**src/rtl/fpdiv_issue_seq.sv**
```systemverilog
// fpdiv_issue_seq: operand-issue sequencer in front of the fpdiv divider.
// Buffers {A,B} pairs in a FIFO, issues them one at a time with a clean start
// edge, waits for DONE and presents the quotient on a valid/ready port.
// Optional build macro: FPDIV_SEQ_TIMEOUT_EN (bounded WAIT with forced result).
module fpdiv_issue_seq #(
    parameter int unsigned DEPTH          = 4,
    parameter int unsigned SETTLE_CYCLES  = 2,
    parameter int unsigned TIMEOUT_CYCLES = 64
) (
    input  logic                     CLOCK,
    input  logic                     RESET,
    input  logic                     IN_VALID,
    output logic                     IN_READY,
    input  logic [31:0]              IN_A,
    input  logic [31:0]              IN_B,
    output logic [31:0]              DIV_A,
    output logic [31:0]              DIV_B,
    output logic                     DIV_START,
    input  logic                     DIV_DONE,
    input  logic [31:0]              DIV_RESULT,
    input  logic [1:0]               DIV_EXC,
    output logic                     OUT_VALID,
    input  logic                     OUT_READY,
    output logic [31:0]              OUT_RESULT,
    output logic [1:0]               OUT_EXC,
    output logic                     OUT_TIMEOUT,
    output logic                     BUSY,
    output logic [$clog2(DEPTH):0]   LEVEL
);

    localparam int unsigned PW = $clog2(DEPTH);
    localparam int unsigned LW = PW + 1;
    localparam int unsigned SW = $clog2(SETTLE_CYCLES) + 1;

    typedef enum logic [2:0] {
        S_IDLE,
        S_LOAD,
        S_FIRE,
        S_SETTLE,
        S_WAIT,
        S_OUT
    } state_e;

    state_e           state_q;
    logic [31:0]      mem_a_q [DEPTH];
    logic [31:0]      mem_b_q [DEPTH];
    logic [PW-1:0]    wr_ptr_q;
    logic [PW-1:0]    rd_ptr_q;
    logic [LW-1:0]    level_q;
    logic [31:0]      div_a_q;
    logic [31:0]      div_b_q;
    logic             div_start_q;
    logic             out_valid_q;
    logic [31:0]      out_result_q;
    logic [1:0]       out_exc_q;
    logic             busy_q;
    logic [SW-1:0]    settle_cnt_q;
    logic             pop_c;
    logic             push_c;

    // A pop happens whenever the FSM idles with data queued; a push while
    // full is accepted only when that pop frees the slot in the same cycle.
    assign pop_c    = (state_q == S_IDLE) && (level_q != '0);
    assign IN_READY = (level_q != LW'(DEPTH)) || pop_c;
    assign push_c   = IN_VALID && IN_READY;

    assign DIV_A      = div_a_q;
    assign DIV_B      = div_b_q;
    assign DIV_START  = div_start_q;
    assign OUT_VALID  = out_valid_q;
    assign OUT_RESULT = out_result_q;
    assign OUT_EXC    = out_exc_q;
    assign BUSY       = busy_q;
    assign LEVEL      = level_q;

    // Operand FIFO storage, pointers and occupancy.
    always_ff @(posedge CLOCK or negedge RESET) begin
        if (!RESET) begin
            for (int i = 0; i < int'(DEPTH); i++) begin
                mem_a_q[i] <= '0;
                mem_b_q[i] <= '0;
            end
            wr_ptr_q <= '0;
            rd_ptr_q <= '0;
            level_q  <= '0;
        end else begin
            if (push_c) begin
                mem_a_q[wr_ptr_q] <= IN_A;
                mem_b_q[wr_ptr_q] <= IN_B;
                wr_ptr_q          <= wr_ptr_q + PW'(1);
            end
            if (pop_c) begin
                rd_ptr_q <= rd_ptr_q + PW'(1);
            end
            case ({push_c, pop_c})
                2'b10:   level_q <= level_q + LW'(1);
                2'b01:   level_q <= level_q - LW'(1);
                default: level_q <= level_q;
            endcase
        end
    end

`ifdef FPDIV_SEQ_TIMEOUT_EN
    localparam int unsigned TW = $clog2(TIMEOUT_CYCLES) + 1;
    logic [TW-1:0] wait_cnt_q;
    logic          out_timeout_q;
    assign OUT_TIMEOUT = out_timeout_q;
`else
    logic unused_timeout_cfg;
    // Timeout depth has no function in this build.
    assign unused_timeout_cfg = (TIMEOUT_CYCLES == 0);
    assign OUT_TIMEOUT        = 1'b0;
`endif

    // Issue FSM: pop, present operands, raise start, settle, wait, hand off.
    always_ff @(posedge CLOCK or negedge RESET) begin
        if (!RESET) begin
            state_q       <= S_IDLE;
            div_a_q       <= '0;
            div_b_q       <= '0;
            div_start_q   <= 1'b0;
            out_valid_q   <= 1'b0;
            out_result_q  <= '0;
            out_exc_q     <= '0;
            busy_q        <= 1'b0;
            settle_cnt_q  <= '0;
`ifdef FPDIV_SEQ_TIMEOUT_EN
            wait_cnt_q    <= '0;
            out_timeout_q <= 1'b0;
`endif
        end else begin
            case (state_q)
                S_IDLE: begin
                    if (pop_c) begin
                        div_a_q     <= mem_a_q[rd_ptr_q];
                        div_b_q     <= mem_b_q[rd_ptr_q];
                        div_start_q <= 1'b0;
                        busy_q      <= 1'b1;
                        state_q     <= S_LOAD;
                    end
                end
                S_LOAD: begin
                    div_start_q <= 1'b0;
                    state_q     <= S_FIRE;
                end
                S_FIRE: begin
                    div_start_q  <= 1'b1;
                    settle_cnt_q <= '0;
                    state_q      <= S_SETTLE;
                end
                S_SETTLE: begin
                    // DONE may still be stale from the previous divide here.
                    if (settle_cnt_q == SW'(SETTLE_CYCLES - 1)) begin
                        state_q <= S_WAIT;
`ifdef FPDIV_SEQ_TIMEOUT_EN
                        wait_cnt_q <= '0;
`endif
                    end else begin
                        settle_cnt_q <= settle_cnt_q + SW'(1);
                    end
                end
                S_WAIT: begin
                    if (DIV_DONE) begin
                        out_result_q <= DIV_RESULT;
                        out_exc_q    <= DIV_EXC;
                        out_valid_q  <= 1'b1;
                        div_start_q  <= 1'b0;
                        state_q      <= S_OUT;
                    end
`ifdef FPDIV_SEQ_TIMEOUT_EN
                    else if (wait_cnt_q == TW'(TIMEOUT_CYCLES - 1)) begin
                        out_result_q  <= 32'h7FFF_FFFF;
                        out_exc_q     <= 2'b11;
                        out_timeout_q <= 1'b1;
                        out_valid_q   <= 1'b1;
                        div_start_q   <= 1'b0;
                        state_q       <= S_OUT;
                    end else begin
                        wait_cnt_q <= wait_cnt_q + TW'(1);
                    end
`endif
                end
                S_OUT: begin
                    if (OUT_READY) begin
                        out_valid_q <= 1'b0;
                        busy_q      <= 1'b0;
                        state_q     <= S_IDLE;
`ifdef FPDIV_SEQ_TIMEOUT_EN
                        out_timeout_q <= 1'b0;
`endif
                    end
                end
                default: begin
                    state_q     <= S_IDLE;
                    div_start_q <= 1'b0;
                    out_valid_q <= 1'b0;
                    busy_q      <= 1'b0;
                end
            endcase
        end
    end

endmodule

```
**config.mk**
```make
export PLATFORM = asap7
export DESIGN_NAME = fpdiv_issue_seq
export DESIGN_NICKNAME = d
export VERILOG_FILES = /design/src/rtl/fpdiv_issue_seq.sv
export SDC_FILE = /design/constraint.sdc
export NUM_CORES = 1
export LEC_CHECK = 0
export BUFFER_PORTS_ARGS = -buffer_cell BUFx2_ASAP7_75t_R
export CORE_UTILIZATION = 50
export CORNER = BC
export DETAILED_ROUTE_END_ITERATION = 10
export PLACE_DENSITY = 0.71
export SLEW_MARGIN = 20
export SYNTH_ARGS = -nofsm -noshare
export SYNTH_HDL_FRONTEND = slang
export SYNTH_SLANG_ARGS = --single-unit
```
**constraint.sdc**
```tcl
# times in ps, capacitances in fF
create_clock -name CLOCK -period 470 [get_ports CLOCK]
set_input_delay 94 -clock CLOCK [delete_from_list [all_inputs] [get_ports CLOCK]]
set_output_delay 94 -clock CLOCK [all_outputs]
set_load 0.5 [all_outputs]
```
**asap7_excerpts/config.mk**
```make
# Some lines of asap7/config.mk
# A value set with ?= is a default, which the design's own settings replace.
export DONT_USE_CELLS          = *x1p*_ASAP7* *xp*_ASAP7*
export DONT_USE_CELLS          += SDF* ICG*
export PLACE_DENSITY ?= 0.60
export MIN_ROUTING_LAYER       ?= M2
export MIN_CLK_ROUTING_LAYER   ?= M4
export MAX_ROUTING_LAYER       ?= M7
```
**asap7_excerpts/tech.lef**
```lef
# Some lines of asap7/lef/asap7_tech_1x_201209.lef
LAYER M2
  TYPE ROUTING ;
  DIRECTION HORIZONTAL ;
  WIDTH 0.018 ;
  PITCH 0.045 0.036 ;
END M2
LAYER M3
  TYPE ROUTING ;
  DIRECTION VERTICAL ;
  PITCH 0.036 ;
  WIDTH 0.018 ;
END M3
LAYER M4
  TYPE ROUTING ;
  DIRECTION HORIZONTAL ;
  PITCH 0.048 ;
  WIDTH 0.024 ;
END M4
LAYER M5
  TYPE ROUTING ;
  DIRECTION VERTICAL ;
  PITCH 0.048 ;
  WIDTH 0.024 ;
END M5
LAYER M6
  TYPE ROUTING ;
  DIRECTION HORIZONTAL ;
  PITCH 0.064 ;
  WIDTH 0.032 ;
END M6
LAYER M7
  TYPE ROUTING ;
  DIRECTION VERTICAL ;
  PITCH 0.064 ;
  WIDTH 0.032 ;
  TYPE ROUTING ;
  DIRECTION VERTICAL ;
END M7
# Some lines of asap7/lef/asap7sc7p5t_28_R_1x_220121a.lef
SITE asap7sc7p5t
  CLASS CORE ;
  SIZE 0.054 BY 0.270 ;
END asap7sc7p5t
```
**asap7_excerpts/setRC.tcl**
```tcl
# Some lines of asap7/setRC.tcl
# kohm/um and fF/um, for estimates until the routed wires are extracted.
set_layer_rc -layer M2 -resistance 4.62311E-02 -capacitance 1.84542E-01
set_layer_rc -layer M3 -resistance 3.63251E-02 -capacitance 1.53955E-01
set_layer_rc -layer M4 -resistance 2.03083E-02 -capacitance 1.89434E-01
set_layer_rc -layer M5 -resistance 1.93005E-02 -capacitance 1.71593E-01
set_layer_rc -layer M6 -resistance 1.18619E-02 -capacitance 1.76146E-01
set_layer_rc -layer M7 -resistance 1.25311E-02 -capacitance 1.47030E-01
set_wire_rc -signal -resistance 3.23151E-02 -capacitance 1.73323E-01
set_wire_rc -clock -resistance 5.13971E-02 -capacitance 1.44549E-01
```
**asap7_excerpts/cells.lib**
```liberty
/* Parts of the Liberty data used for synthesis and timing (excerpt, values as in the source). It
   holds, for a selection of cell families, the type with the most instances after synthesis of run
   1. Some cells of the worst setup path after synthesis of run 1 are included. Some of that path's
   arcs have their delay table, in full. Units and nominal conditions, the same in each file, are
   given once. Everything else is left out. */
/* asap7/lib/NLDM/asap7sc7p5t_AO_RVT_FF_nldm_211120.lib.gz */
library (asap7sc7p5t_AO_RVT_FF_nldm_211120) {
  delay_model : table_lookup;
  capacitive_load_unit (1,ff);
  leakage_power_unit : "1pW";
  time_unit : "1ps";
  voltage_unit : "1V";
  nom_temperature : 0;
  nom_voltage : 0.77;
  operating_conditions (PVT_0P77V_0C) {
    process : 1;
    temperature : 0;
    voltage : 0.77;
  }
  lu_table_template (delay_template_7x7_x1) {
    variable_1 : input_net_transition;
    variable_2 : total_output_net_capacitance;
  }
  cell (AO21x2_ASAP7_75t_R) {
    area : 0.10206;
    pin (Y) {
      direction : output;
      function : "(A1 * A2) + (B)";
      max_capacitance : 92.16;
      timing () {
        related_pin : "A2";
        timing_sense : positive_unate;
        timing_type : combinational;
        cell_rise (delay_template_7x7_x1) {
          index_1 ("5, 10, 20, 40, 80, 160, 320");
          index_2 ("1.44, 2.88, 5.76, 11.52, 23.04, 46.08, 92.16");
          values ( \
            "15.0702, 17.6039, 21.9583, 29.8937, 45.2308, 75.6512, 136.405", \
            "16.5757, 19.0694, 23.4483, 31.4018, 46.6684, 77.0979, 137.851", \
            "19.1779, 21.6981, 26.057, 33.9967, 49.3432, 79.7698, 140.532", \
            "22.9414, 25.502, 29.9545, 37.9342, 53.3079, 83.7399, 144.506", \
            "27.7747, 30.4032, 34.8592, 42.9282, 58.3882, 88.8906, 149.673", \
            "33.9105, 36.7729, 41.346, 49.4267, 64.6809, 95.2484, 156.081", \
            "41.2104, 44.4412, 49.3897, 57.6921, 73.0892, 103.37, 164.332" \
          );
        }
      }
    }
    pin (A1) {
      direction : input;
      capacitance : 0.619635;
    }
    pin (A2) {
      direction : input;
      capacitance : 0.635558;
    }
    pin (B) {
      direction : input;
      capacitance : 0.635811;
    }
  }
}
/* asap7/lib/NLDM/asap7sc7p5t_INVBUF_RVT_FF_nldm_220122.lib.gz */
library (asap7sc7p5t_INVBUF_RVT_FF_nldm_211120) {
  cell (INVx1_ASAP7_75t_R) {
    area : 0.04374;
    leakage_power () {
      value : 32.6162;
    }
    pin (Y) {
      direction : output;
      function : "!A";
      max_capacitance : 46.08;
    }
    pin (A) {
      direction : input;
      capacitance : 0.683716;
    }
  }
}
/* asap7/lib/NLDM/asap7sc7p5t_SIMPLE_RVT_FF_nldm_211120.lib.gz */
library (asap7sc7p5t_SIMPLE_RVT_FF_nldm_250407) {
  lu_table_template (delay_template_7x7) {
    variable_1 : input_net_transition;
    variable_2 : total_output_net_capacitance;
  }
  cell (AND3x2_ASAP7_75t_R) {
    area : 0.10206;
    pin (Y) {
      direction : output;
      function : "(A * B * C)";
      max_capacitance : 92.16;
      timing () {
        related_pin : "C";
        timing_sense : positive_unate;
        timing_type : combinational;
        cell_rise (delay_template_7x7) {
          index_1 ("5, 10, 20, 40, 80, 160, 320");
          index_2 ("1.44, 2.88, 5.76, 11.52, 23.04, 46.08, 92.16");
          values ( \
            "20.8595, 23.7911, 28.6501, 37.0738, 52.7043, 83.2407, 144.086", \
            "21.5565, 24.4839, 29.3456, 37.7633, 53.3973, 83.9436, 144.774", \
            "22.8341, 25.763, 30.6164, 39.0352, 54.6688, 85.2211, 146.055", \
            "24.8464, 27.8319, 32.7705, 41.267, 56.9442, 87.4818, 148.321", \
            "27.9655, 31.0326, 36.036, 44.6269, 60.4475, 91.0697, 151.908", \
            "32.5601, 35.8158, 40.9738, 49.7267, 65.5362, 96.2103, 157.218", \
            "38.5549, 42.1204, 47.6565, 56.7682, 72.9357, 103.655, 164.643" \
          );
        }
      }
    }
    pin (A) {
      direction : input;
      capacitance : 0.654126;
    }
    pin (B) {
      direction : input;
      capacitance : 0.612335;
    }
    pin (C) {
      direction : input;
      capacitance : 0.645518;
    }
  }
  cell (NOR2x1_ASAP7_75t_R) {
    area : 0.08748;
    cell_leakage_power : 45.8729;
    leakage_power () {
      value : 45.8729;
    }
    pin (Y) {
      direction : output;
      function : "(!A * !B)";
      max_capacitance : 46.08;
    }
    pin (A) {
      direction : input;
      capacitance : 1.08944;
    }
    pin (B) {
      direction : input;
      capacitance : 1.10419;
    }
  }
}
/* asap7/lib/NLDM/asap7sc7p5t_SEQ_RVT_FF_nldm_220123.lib */
library (asap7sc7p5t_SEQ_RVT_FF_nldm_220123) {
  cell (DFFASRHQNx1_ASAP7_75t_R) {
    area : 0.37908;
    leakage_power () {
      value : 190.671;
    }
    pin (QN) {
      direction : output;
      function : "IQN";
      max_capacitance : 46.08;
    }
    pin (CLK) {
      direction : input;
      capacitance : 0.503152;
    }
    pin (D) {
      direction : input;
      capacitance : 0.623429;
    }
    pin (RESETN) {
      direction : input;
      capacitance : 0.802909;
    }
    pin (SETN) {
      direction : input;
      capacitance : 1.16446;
    }
    ff (IQN,IQNN) {
      clear : "!SETN";
      clocked_on : "CLK";
      next_state : "!D";
      preset : "!RESETN";
    }
  }
}
```
**Word-level counts from Yosys, hierarchy flattened**

Index checks and enable logic that the tools add are counted.

- Logic and storage cells: 91
- Register bits: 369
- Bits of input ports: 103
- Output and inout bits: 106

- Muxes and demuxes: 26
- $lt $le $gt $ge: 3
- Equality and inequality tests: 14
- Reduce and logical (&&, ||, !) cells: 18
- Bitwise operators: 5
- Add/subtract/negate cells: 5

Operator list:

| operator | number |
|---|---|
| $bwmux W128 | 2 |
| $mux W32 | 5 |
| $bmux W32 S2 | 2 |
| $demux W32 S2 | 1 |
| $pmux W3 S6 | 1 |
| $mux W3 | 4 |
| $ne A2 B2 Y1 const B | 5 |
| $reduce_and A3 Y1 | 3 |
| $reduce_or A4 Y1 | 2 |
| $add A2 B1 Y2 const B | 3 |
| $eq A3 B2 Y1 const B | 2 |
| $eq A3 B3 Y1 const B | 2 |
| $ge A3 B3 Y1 const B | 2 |
| $not A2 Y3 | 2 |
| $pmux W1 S3 | 2 |
| $pmux W3 S2 | 1 |
| $reduce_and A2 Y1 | 3 |
| $mux W1 | 5 |
| $eq A2 B1 Y1 const B | 2 |
| $pmux W1 S4 | 1 |
| $pmux W2 S2 | 1 |
| $reduce_and A4 Y1 | 1 |
| $reduce_bool A2 Y1 | 2 |
| $add A3 B1 Y3 const B | 1 |
| other kinds (12) | 16 |

**Logic depth before layout (Yosys ltp)**

Gate-level depths: netlist of run 1.

- Depth after elaboration: 6
- Mapped depth: 8
- Mapped depth without buffers: 5

**Least setup slack after synthesis of run 1**

No wires, ideal clock.

- Kind: input to register
- Start point: input port IN_VALID
- End point: register mem_b_q[107] in the netlist's numbering
- Slack: 250.4 ps
- Stages on the path: 5
- Setup time: 14.6 ps
- Arrival time: 205.0 ps
- Path buffers: 2
- Required time: 455.4 ps
- Path through: OA31x2 AND3x2 BUFx4f BUFx3 AO21x2

- Longest elaborated chain between the ends: 1

RTL lines:

| element | RTL line | RTL |
|---|---|---|
| start: declaration | 12 | `input logic IN_VALID,` |
| $logic_and A1 B1 Y1 | 65 | `assign push_c = IN_VALID && IN_READY;` |
| end signal: indexed assignment | 81 | `mem_b_q[i] <= '0;` |
| end signal: indexed assignment | 89 | `mem_b_q[wr_ptr_q] <= IN_B;` |
| end: declaration | 46 | `logic [31:0] mem_b_q [DEPTH];` |

Every way passes these cells.
A chain may end at the register's enable or synchronous reset.

**Worst setup path after layout of run 1**

- Start point: register state_q[1]
- End point: output port IN_READY

- Longest elaborated chain between the ends: 3

RTL lines:

| element | RTL line | RTL |
|---|---|---|
| start: declaration | 44 | `state_e state_q;` |
| start signal: assignment | 118 | `state_q <= S_IDLE;` |
| start signal: assignment | 139 | `state_q <= S_LOAD;` |
| start signal: assignment | 144 | `state_q <= S_FIRE;` |
| $logic_not A3 Y1 | 63 | `assign pop_c = (state_q == S_IDLE) && (level_q != '0);` |
| $logic_and A1 B1 Y1 | 63 |  |
| $logic_or A1 B1 Y1 | 64 | `assign IN_READY = (level_q != LW'(DEPTH)) \|\| pop_c;` |
| end: declaration | 13 | `output logic IN_READY,` |

Every way passes these cells.

**The excerpt's cells in the synthesized netlist of run 1**

Instances and area:

| cell | number | total area (sq um) |
|---|---|---|
| DFFASRHQNx1 | 369 | 139.881 |
| INVx1 | 243 | 10.629 |
| NOR2x1 | 230 | 20.120 |
| AO21x2 | 118 | 12.043 |
| AND3x2 | 3 | 0.306 |
| types not in the excerpt (25) | 798 | 79.578 |
| total | 1761 | 262.557 |

**Cell delays on the worst setup path before layout of run 1**

No wires, ideal clock.

- Kind: input to register
- Arrival at the input port: 94.0 ps

Arcs:

| cell | pins | edges | input transition (ps) | fanout | load capacitance (fF) | arc delay (ps) | arrival at the output (ps) |
|---|---|---|---|---|---|---|---|
| OA31x2 | B1 to Y | rise to rise | 0.0 | 6 | 4.21 | 25.1 | 119.1 |
| AND3x2 | C to Y | rise to rise | 18.0 | 2 | 3.69 | 26.9 | 146.0 |
| BUFx4f | A to Y | rise to rise | 17.4 | 10 | 10.62 | 21.6 | 167.6 |
| BUFx3 | A to Y | rise to rise | 19.1 | 10 | 6.35 | 20.7 | 188.3 |
| AO21x2 | A2 to Y | rise to rise | 16.0 | 1 | 0.62 | 16.7 | 205.0 |

- Arrival time: 205.0 ps
- Required time: 455.4 ps
- Slack: 250.4 ps

==> flow_metrics.py, run 1 <==
metrics = {
    "grt": {
        "grt_use_m2_pct": 23.7,
        "grt_pass1_wl_mm": 8.12,
        "first_global_vias": 15600,
        "gr-total-overflow": 0,
        "m4_usage_pct": 2.57,
        "grtUsagem3_pct": 20.1,
        "busiest_layer": "M2",
        "grtUsageTotal_pct": 9.90,
        "grt_max_degree": 105,
    },
    "sta": {
        "max_freq_mhz": 3170,
        "slew_violations": 0,
        "max-slew-margin-rel_pct": 35.7,
        "clock_skew_ps": 9.70,
        "period_minus_slack_ps": 315,
        "fin_hold_ws_ps": 26.9,
        "final_hold_viol_count": 0,
        "finalSetupViolCount": 0,
        "setup_tns_ps": 0,
        "worst_pin_slew_ps": 206,
        "period_share_pct": 67.1,
        "rsz0062_at_grt": "false",
    },
    "critical_path": {
        "cp-end-kind": "primary output",
        "slowest_stage": "DFFASRHQNx1",
        "path_max_fanout": 8,
        "cp_slowest_stage_delay_ps": 61,
        "worstSetupStartpointType": "flop",
        "path_class": "reg2out",
        "crit_chain": "NAND3x1, AND4x1, INVx1, BUFx2",
        "critPathRequiredTime_ps": 376,
        "crit_arrival_ps": 221,
    },
    "route": {
        "ant_nets": 0,
        "post_drt_wl_per_cell_um": 2.10,
        "dr.pass1.iters": 4,
        "num_vias": 16900,
        "vias_per_cell": 6.92,
        "drc": 0,
        "drtIter0Drc": 430,
        "routed_wl_mm": 5.13,
    },
    "logic_synthesis": {
        "syn-cell-area_um2": 263,
        "synthDistinctLibCells": 30,
        "synth_seq_cells": 369,
        "syn_area_per_cell_um2": 0.149,
        "synth_warnings": 1,
        "ys_seq_area_share_pct": 53.3,
        "syn_inst": 1761,
        "ys.flop_type": "DFFASRHQNx1",
        "ys_async_sr_fraction_pct": 100,
    },
    "pwr": {
        "power.total_uw": 6310,
        "power_density_nw_per_um2": 21300,
        "power_leakage_uw": 0.134,
        "peakVddDrop_mv": 9.46,
    },
    "floorplan": {
        "start_util_pct": 50.7,
        "boundaryPins": 209,
        "dieArea_um2": 621,
        "rows": 84,
        "core_area_um2": 518,
        "die_x_um": 24.9,
        "die_h_um": 24.9,
    },
    "finish": {
        "final_cell_mix": "DFFASRHQNx1, TIEHIx1, INVx1",
        "drive_gt1_share_pct": 29.2,
        "ff_latch_area_um2": 140,
        "finalNonFillerCells": 2439,
        "fillers": 2689,
        "area_growth_pct": 12.6,
        "num_antenna_cells": 0,
        "design_area_um2": 296,
        "multiInputGateArea_um2": 98.3,
        "fin_nets": 2362,
    },
    "placement": {
        "placedCellCount": 2405,
        "place_congestion": 0.562,
        "place_area_um2": 288,
        "dp_hpwl_mm": 3.28,
        "portBuffers": 207,
    },
    "clock_tree": {
        "cts_tree": "done",
        "ctsRootBufferMaster": "BUFx8",
        "ctsResizeCount": 0,
        "htree_levels": 1,
        "clock-sinks": 369,
        "clk_latency_ps": 72,
        "cts-buffers-inserted": 20,
        "cts_hold_buf": 0,
        "cts_setup_buffers": 0,
        "clk_pin_slew_worst_paths_ps": 13,
        "clockBufferDepth": 3,
    },
    "flow_run": {
        "max_cap_violations": 0,
    },
    "hold_path": {
        "hp-class": "in2async",
    },
    "outcome": {
        "status": "complete, no violations",
    },
}
[flip-flops by register name, indices dropped and copies added, names as in the netlist]
signal        count
rd_ptr_q          2
OUT_EXC           2
DIV_A            32
settle_cnt_q      2
LEVEL             3
OUT_RESULT       32
DIV_B            32
state_q           3
mem_b_q         128
BUSY              1
DIV_START         1
mem_a_q         128
OUT_VALID         1
wr_ptr_q          2
[final cells by class]
type                            count  area share (%)
Tap cell                          168            1.66
Inverter                          243            3.60
Tie cell                          370            5.48
Clock buffer                       27            2.46
Timing Repair Buffer              232            6.04
Clock inverter                      7           0.202
Multi-Input combinational cell   1023            33.2
Sequential cell                   369            47.3
[through the flow]
stage | utilization, % | worst slack (ps)
after floorplan | - | 250
after global placement | 55.5 | 163
after detailed placement | 55.5 | 162
after CTS | 57.1 | 148
after global routing | 57.1 | 145
final | 57.1 | 155
[metal layers]
metal	vias to the layer above	wire (um)
M1	6278	-
M2	9564	1940
M7	-	0
M3	878	2510
M6	0	0
M4	165	492
M5	4	192
[final timing paths]
check | depth (start not counted) | slack, ps | end | from
min | 1 | 27 | mem_b_q[19] | RESET
max | 4 | 155 | IN_READY | state_q[1]
min reg2reg | 1 | 48 | settle_cnt_q[1] | settle_cnt_q[1]
max in group asynchronous | 2 | 307 | mem_a_q[82] | RESET
max reg2reg | 6 | 169 | mem_b_q[73] | state_q[1]
min in group CLOCK | 2 | 35 | OUT_RESULT[1] | DIV_RESULT[1]
[cell usage after synthesis, drive strengths merged, types with 3 or more instances]
cell | number | area, um^2
OR3 | 66 | 5.77
AO21 | 238 | 22.5
DFFASRHQN | 369 | 140
AND4 | 3 | 0.306
AND2 | 4 | 0.350
NOR2 | 230 | 20.1
INV | 243 | 10.6
AND3 | 11 | 1.12
OA21 | 133 | 13.6
OA211 | 130 | 15.2
NAND2 | 196 | 17.1
BUF | 124 | 14.1
XNOR2 | 4 | 0.642
[where the power goes]
part / leakage (uW) / switching (uW) / internal, uW
Clock: 0.00762 / 414 / 441
Sequential: 0.0435 / 437 / 2080
Combinational: 0.0829 / 1310 / 1620
Total: 0.134 / 2160 / 4140
[cell families after synthesis]
kind of cell	after synthesis	share of synthesized area, %
simple gates	514	17.2
xor+xnor	4	0.244
flops	369	53.3
compound gates	505	19.8
buf+inv	367	9.42
other cells	2	0.0333
[critical path, delay by kind of cell, from the launching register on]
family                 cells  cell delay [ps]
buffers and inverters      2               21
DFF                        1               61
and+or+nand+nor            2               70
(Power assumes the default switching activity.)
==> run 2, diff against run 1 <==
ABC_AREA = 1   (was default)
clock period = 300 ps   (was 470 ps; I/O delays follow)
==> flow_metrics.py, run 2 <==
metrics = {
    "route": {
        "wl_m3_mm": 3.08,
        "dr.pass1.iters": 4,
        "vias_per_cell": 6.69,
        "drc": 0,
        "ant_nets": 0,
        "post_drt_wl_per_cell_um": 2.11,
        "m2_length_mm": 2.27,
        "num_vias": 19600,
        "drtIter0Drc": 407,
        "dr_wl_m4_um": 685,
        "routed_wl_mm": 6.18,
    },
    "sta": {
        "final_hold_viol_count": 0,
        "rsz0062_at_grt": "false",
        "finalWorstSetupSlack_ps": 28.0,
        "period_share_pct": 90.7,
        "finalSetupViolCount": 0,
        "max_freq_mhz": 3680,
        "slew_violations": 0,
        "period_minus_slack_ps": 272,
        "clock_skew_ps": 9.12,
        "worst_pin_slew_ps": 143,
        "setup_tns_ps": 0,
        "max-slew-margin-rel_pct": 55.3,
    },
    "finish": {
        "fin_nets": 2838,
        "final_cell_mix": "NAND2x1, INVx1, DFFASRHQNx1, TIEHIx1, NAND2x2",
        "top_regs": "mem_a_q (128), mem_b_q (128)",
        "drive_gt1_share_pct": 24.6,
        "num_antenna_cells": 0,
        "mostFrequentLayoutCell": "NAND2x1",
        "final_core_util_pct": 57.0,
        "area_growth_pct": 13.0,
    },
    "floorplan": {
        "boundaryPins": 209,
        "core_area_um2": 605,
        "rows": 91,
        "start_util_pct": 50.4,
        "die_x_um": 26.7,
        "die_h_um": 26.7,
        "dieArea_um2": 713,
    },
    "critical_path": {
        "worstSetupStartpointType": "flop",
        "r2r-start": "LEVEL[1]",
        "path_class": "reg2reg",
        "cp-startpoint": "LEVEL[1]",
        "path_max_fanout": 36,
        "critPathRequiredTime_ps": 352,
        "cp-end-kind": "flop",
        "crit_arrival_ps": 324,
    },
    "hold_path": {
        "hp-class": "in2async",
    },
    "clock_tree": {
        "cts_tree": "done",
        "clockBufferDepth": 3,
        "clock-sinks": 369,
        "ctsResizeCount": 0,
        "clk_pin_slew_worst_paths_ps": 14,
        "cts-buffers-inserted": 21,
        "clk_latency_ps": 72,
        "ctsRootBufferMaster": "BUFx8",
        "cts_hold_buf": 1,
        "htree_levels": 1,
        "cts_setup_buffers": 0,
    },
    "grt": {
        "first_global_vias": 18100,
        "grt_max_degree": 167,
        "grt_pass1_wl_mm": 9.70,
        "gr-total-overflow": 0,
        "grtUsageTotal_pct": 10.5,
    },
    "pwr": {
        "peakVddDrop_mv": 13.6,
        "power_leakage_uw": 0.179,
        "power_density_nw_per_um2": 30300,
    },
    "placement": {
        "pre_cts_slack_ps": 41.1,
        "dp_hpwl_mm": 4.14,
        "place_congestion": 0.555,
        "portBuffers": 207,
    },
    "logic_synthesis": {
        "synth_most_common_cell": "NAND2x1",
        "syn_inst": 2195,
        "synthDistinctLibCells": 29,
        "yosys-top-cells-count": "NAND2x1, INVx1, DFFASRHQNx1",
        "ys_top_cells_by_area": "DFFASRHQNx1, NAND2x1, NAND2x2",
        "ys.flop_type": "DFFASRHQNx1",
        "ys_seq_area_share_pct": 45.9,
        "synth_warnings": 1,
        "synth_seq_cells": 369,
        "syn-cell-area_um2": 305,
        "ys_async_sr_fraction_pct": 100,
        "synth_largest_area_cell": "DFFASRHQNx1",
        "syn_area_per_cell_um2": 0.139,
        "synth_top_area_share_pct": 45.9,
    },
    "flow_run": {
        "max_cap_violations": 0,
    },
    "outcome": {
        "status": "complete, no violations",
    },
}
[run 2: path summary, 6_finish.rpt]
kind	cells after the start	slack [ps]	endpoint
setup / recovery	8	28	mem_b_q[90]
hold / removal	2	3	DIV_B[14]
setup reg to reg	8	28	mem_b_q[90]
hold reg to reg	1	38	OUT_VALID
max in group asynchronous	3	197	DIV_A[20]
min in group CLOCK	3	9	mem_a_q[78]
[run 2: cell type report]
cell class,instances,area (um^2)
Clock buffer,29,7.51
Fill cell,3123,260
Clock inverter,7,0.671
Timing Repair Buffer,274,22.8
Multi-Input combinational cell,1323,136
Tie cell,370,16.2
Inverter,376,16.5
Tap cell,182,5.31
Sequential cell,369,140
[run 2: power breakdown]
part	internal, uW	switching, uW
clock network	713	671
registers	3040	513
logic	2330	3160
[run 2: kinds of logic (layout without fill, tap and decap cells)]
family | count (synthesis) | count (layout) | synth area share [%]
AOI/OAI and AO/OA | 367 | 367 | 11.9
xor gates and xnor gates | 5 | 5 | 0.263
and+or+nand+nor | 951 | 951 | 32.3
DFF | 369 | 369 | 45.9
other | 2 | 370 | 0.0287
buffers and inverters | 501 | 686 | 9.62
[run 2: critical path: stages (launching register included)]
cell and delay (ps):
DFFASRHQNx1 63, NAND2x2 22, NOR2x2 11, AOI21x1 22, BUFx3 23, AND3x2 27
BUFx6f 22, NAND2x1 14, NAND2x1 14
[run 2: per-stage QoR]
stage | hold slack, ps | instances | power, uW | instance area [um^2]
detailed placement | 38.6 | 2893 | 9090 | 336
global route | 2.74 | 2930 | 10800 | 345
finish | 3.37 | 2930 | 10400 | 345
global placement | 38.4 | 2893 | 9020 | 336
floorplan | 37.1 | 2563 | 8270 | 321
CTS | 1.19 | 2930 | 10500 | 345
[run 2: per-layer routing]
metal	part of all wire (%)	GRT usage (%)
M2	37	26.0
M3	50	21.8
M6	0	0
M4	11	1.99
M7	0	0
M5	2.3	1.72
==> run 3, diff against run 2 <==
CELL_PAD_IN_SITES_DETAIL_PLACEMENT = 0   (was default)
CELL_PAD_IN_SITES_GLOBAL_PLACEMENT = 1   (was default)
CORE_UTILIZATION = 49   (was 50)
PLACE_DENSITY = default   (was 0.71)
PLACE_DENSITY_LB_ADDON = 0.1   (was default)
==> flow_metrics.py, run 3 (synthesis gave the netlist of run 2 again) <==
metrics = {
    "route": {
        "wl_m3_mm": 3.13,
        "ant_nets": 0,
        "dr_wl_m4_um": 509,
        "dr.pass1.iters": 4,
        "m2_length_mm": 2.54,
        "post_drt_wl_per_cell_um": 2.14,
        "routed_wl_mm": 6.29,
        "num_vias": 19300,
        "vias_per_cell": 6.57,
        "drtIter0Drc": 352,
        "drc": 0,
    },
    "pwr": {
        "power_density_nw_per_um2": 30300,
        "p_sw_share_pct": 41.3,
        "p_clk_share_pct": 13.8,
        "p_comb_share_pct": 52.3,
        "power_frac_seq_pct": 33.9,
        "power_leakage_uw": 0.180,
        "peakVddDrop_mv": 8.89,
        "intPower_uw": 6160,
        "power.switching_uw": 4330,
    },
    "placement": {
        "place_area_um2": 337,
        "portBuffers": 207,
        "dp_hpwl_mm": 4.31,
        "placedCellCount": 2900,
        "place_congestion": 0.553,
    },
    "clock_tree": {
        "clk_pin_slew_worst_paths_ps": 18,
        "ctsRootBufferMaster": "BUFx8",
        "ctsResizeCount": 0,
        "cts_tree": "done",
        "cts_setup_buffers": 0,
        "clock-sinks": 369,
        "clk_latency_ps": 71,
        "cts-buffers-inserted": 21,
        "htree_levels": 1,
        "clockBufferDepth": 3,
    },
    "finish": {
        "fin_nets": 2845,
        "mostFrequentLayoutCell": "NAND2x1",
        "area_growth_pct": 13.4,
        "final_cell_mix": "NAND2x1, INVx1, DFFASRHQNx1, TIEHIx1, NAND2x2",
        "design_area_um2": 346,
        "top_regs": "mem_a_q (128), mem_b_q (128)",
        "final_core_util_pct": 55.9,
        "drive_gt1_share_pct": 24.8,
        "finalNonFillerCells": 2939,
        "num_antenna_cells": 0,
    },
    "floorplan": {
        "boundaryPins": 209,
        "dieArea_um2": 726,
        "core_area_um2": 618,
        "rows": 92,
        "start_util_pct": 49.3,
        "die_x_um": 26.9,
        "die_h_um": 26.9,
    },
    "grt": {
        "first_global_vias": 18000,
        "grtUsageTotal_pct": 10.4,
        "gr-total-overflow": 0,
        "grt_max_degree": 77,
        "grt_pass1_wl_mm": 9.86,
    },
    "sta": {
        "max-slew-margin-rel_pct": 45.3,
        "period_share_pct": 90.2,
        "fin_hold_ws_ps": 6.26,
        "clock_skew_ps": 9.45,
        "finalSetupViolCount": 0,
        "worst_pin_slew_ps": 175,
        "period_minus_slack_ps": 271,
        "slew_violations": 0,
        "final_hold_viol_count": 0,
        "rsz0062_at_grt": "false",
        "max_freq_mhz": 3690,
        "setup_tns_ps": 0,
    },
    "outcome": {
        "status": "complete, no violations",
    },
    "critical_path": {
        "critPathRequiredTime_ps": 352,
        "crit_arrival_ps": 322,
        "cp-end-kind": "flop",
        "path_max_fanout": 14,
        "worstSetupStartpointType": "flop",
        "path_class": "reg2reg",
    },
    "hold_path": {
        "hp-class": "in2reg",
    },
    "flow_run": {
        "max_cap_violations": 0,
    },
}
## run 3: power by group through the flow
| stage | sequential (uW) | combinational (uW) | clock (uW) |
|---|---|---|---|
| after floorplan | 3510 | 4770 | 0 |
| after global placement | 3590 | 5480 | 0 |
| after detailed placement | 3600 | 5500 | 0 |
| after CTS | 3560 | 5530 | 1460 |
| after global routing | 3600 | 5780 | 1510 |
| final | 3550 | 5480 | 1440 |
## run 3: worst paths after layout
kind                       startpoint        endpoint  slack, ps  depth (start not counted)
setup / recovery             LEVEL[0]    mem_a_q[107]         29                          7
hold / removal                IN_A[3]     mem_a_q[67]          6                          3
setup reg to reg             LEVEL[0]    mem_a_q[107]         29                          7
hold reg to reg              DIV_A[3]        DIV_A[3]         39                          1
max in group asynchronous       RESET     mem_a_q[96]        181                          4
min in group asynchronous       RESET  OUT_RESULT[24]         15                          3
## run 3: critical path, stage by stage, from the launching register on
cell         delay, ps
DFFASRHQNx1         61
NAND2x2             24
NOR2x2              11
AOI21x1             30
AND3x2              60
BUFx3               30
NAND2x1             12
NAND2x2             10
## run 3: area by class of cell
class	count	area [um^2]
Tie cell	370	16.2
Tap cell	184	5.37
Inverter	376	16.5
Fill cell	3351	272
Multi-Input combinational cell	1323	136
Clock inverter	2	0.160
Clock buffer	34	8.50
Timing Repair Buffer	281	23.5
Sequential cell	369	140
## run 3: routing by layer
| metal | track usage, % | share of wire (%) | up-vias |
|---|---|---|---|
| M1 | - | - | 7277 |
| M4 | 1.88 | 8.1 | 113 |
| M6 | 0 | 0 | 0 |
| M7 | 0 | 0 | - |
| M2 | 26.0 | 40 | 11000 |
| M5 | 1.39 | 1.7 | 0 |
| M3 | 21.7 | 50 | 906 |
## run 3: through the flow
| stage | total power, uW | setup slack (ps) |
|---|---|---|
| CTS | 10500 | 30.1 |
| detailed placement | 9110 | 37.4 |
| global route | 10900 | 17.8 |
| global placement | 9070 | 39.0 |
| finish | 10500 | 29.3 |
| floorplan | 8270 | 74.8 |
## run 3: timing repair
item,4_1_cts,5_1_grt
hold endpoints to repair,15,0
setup endpoints to repair,0,0
hold buffers,3,0
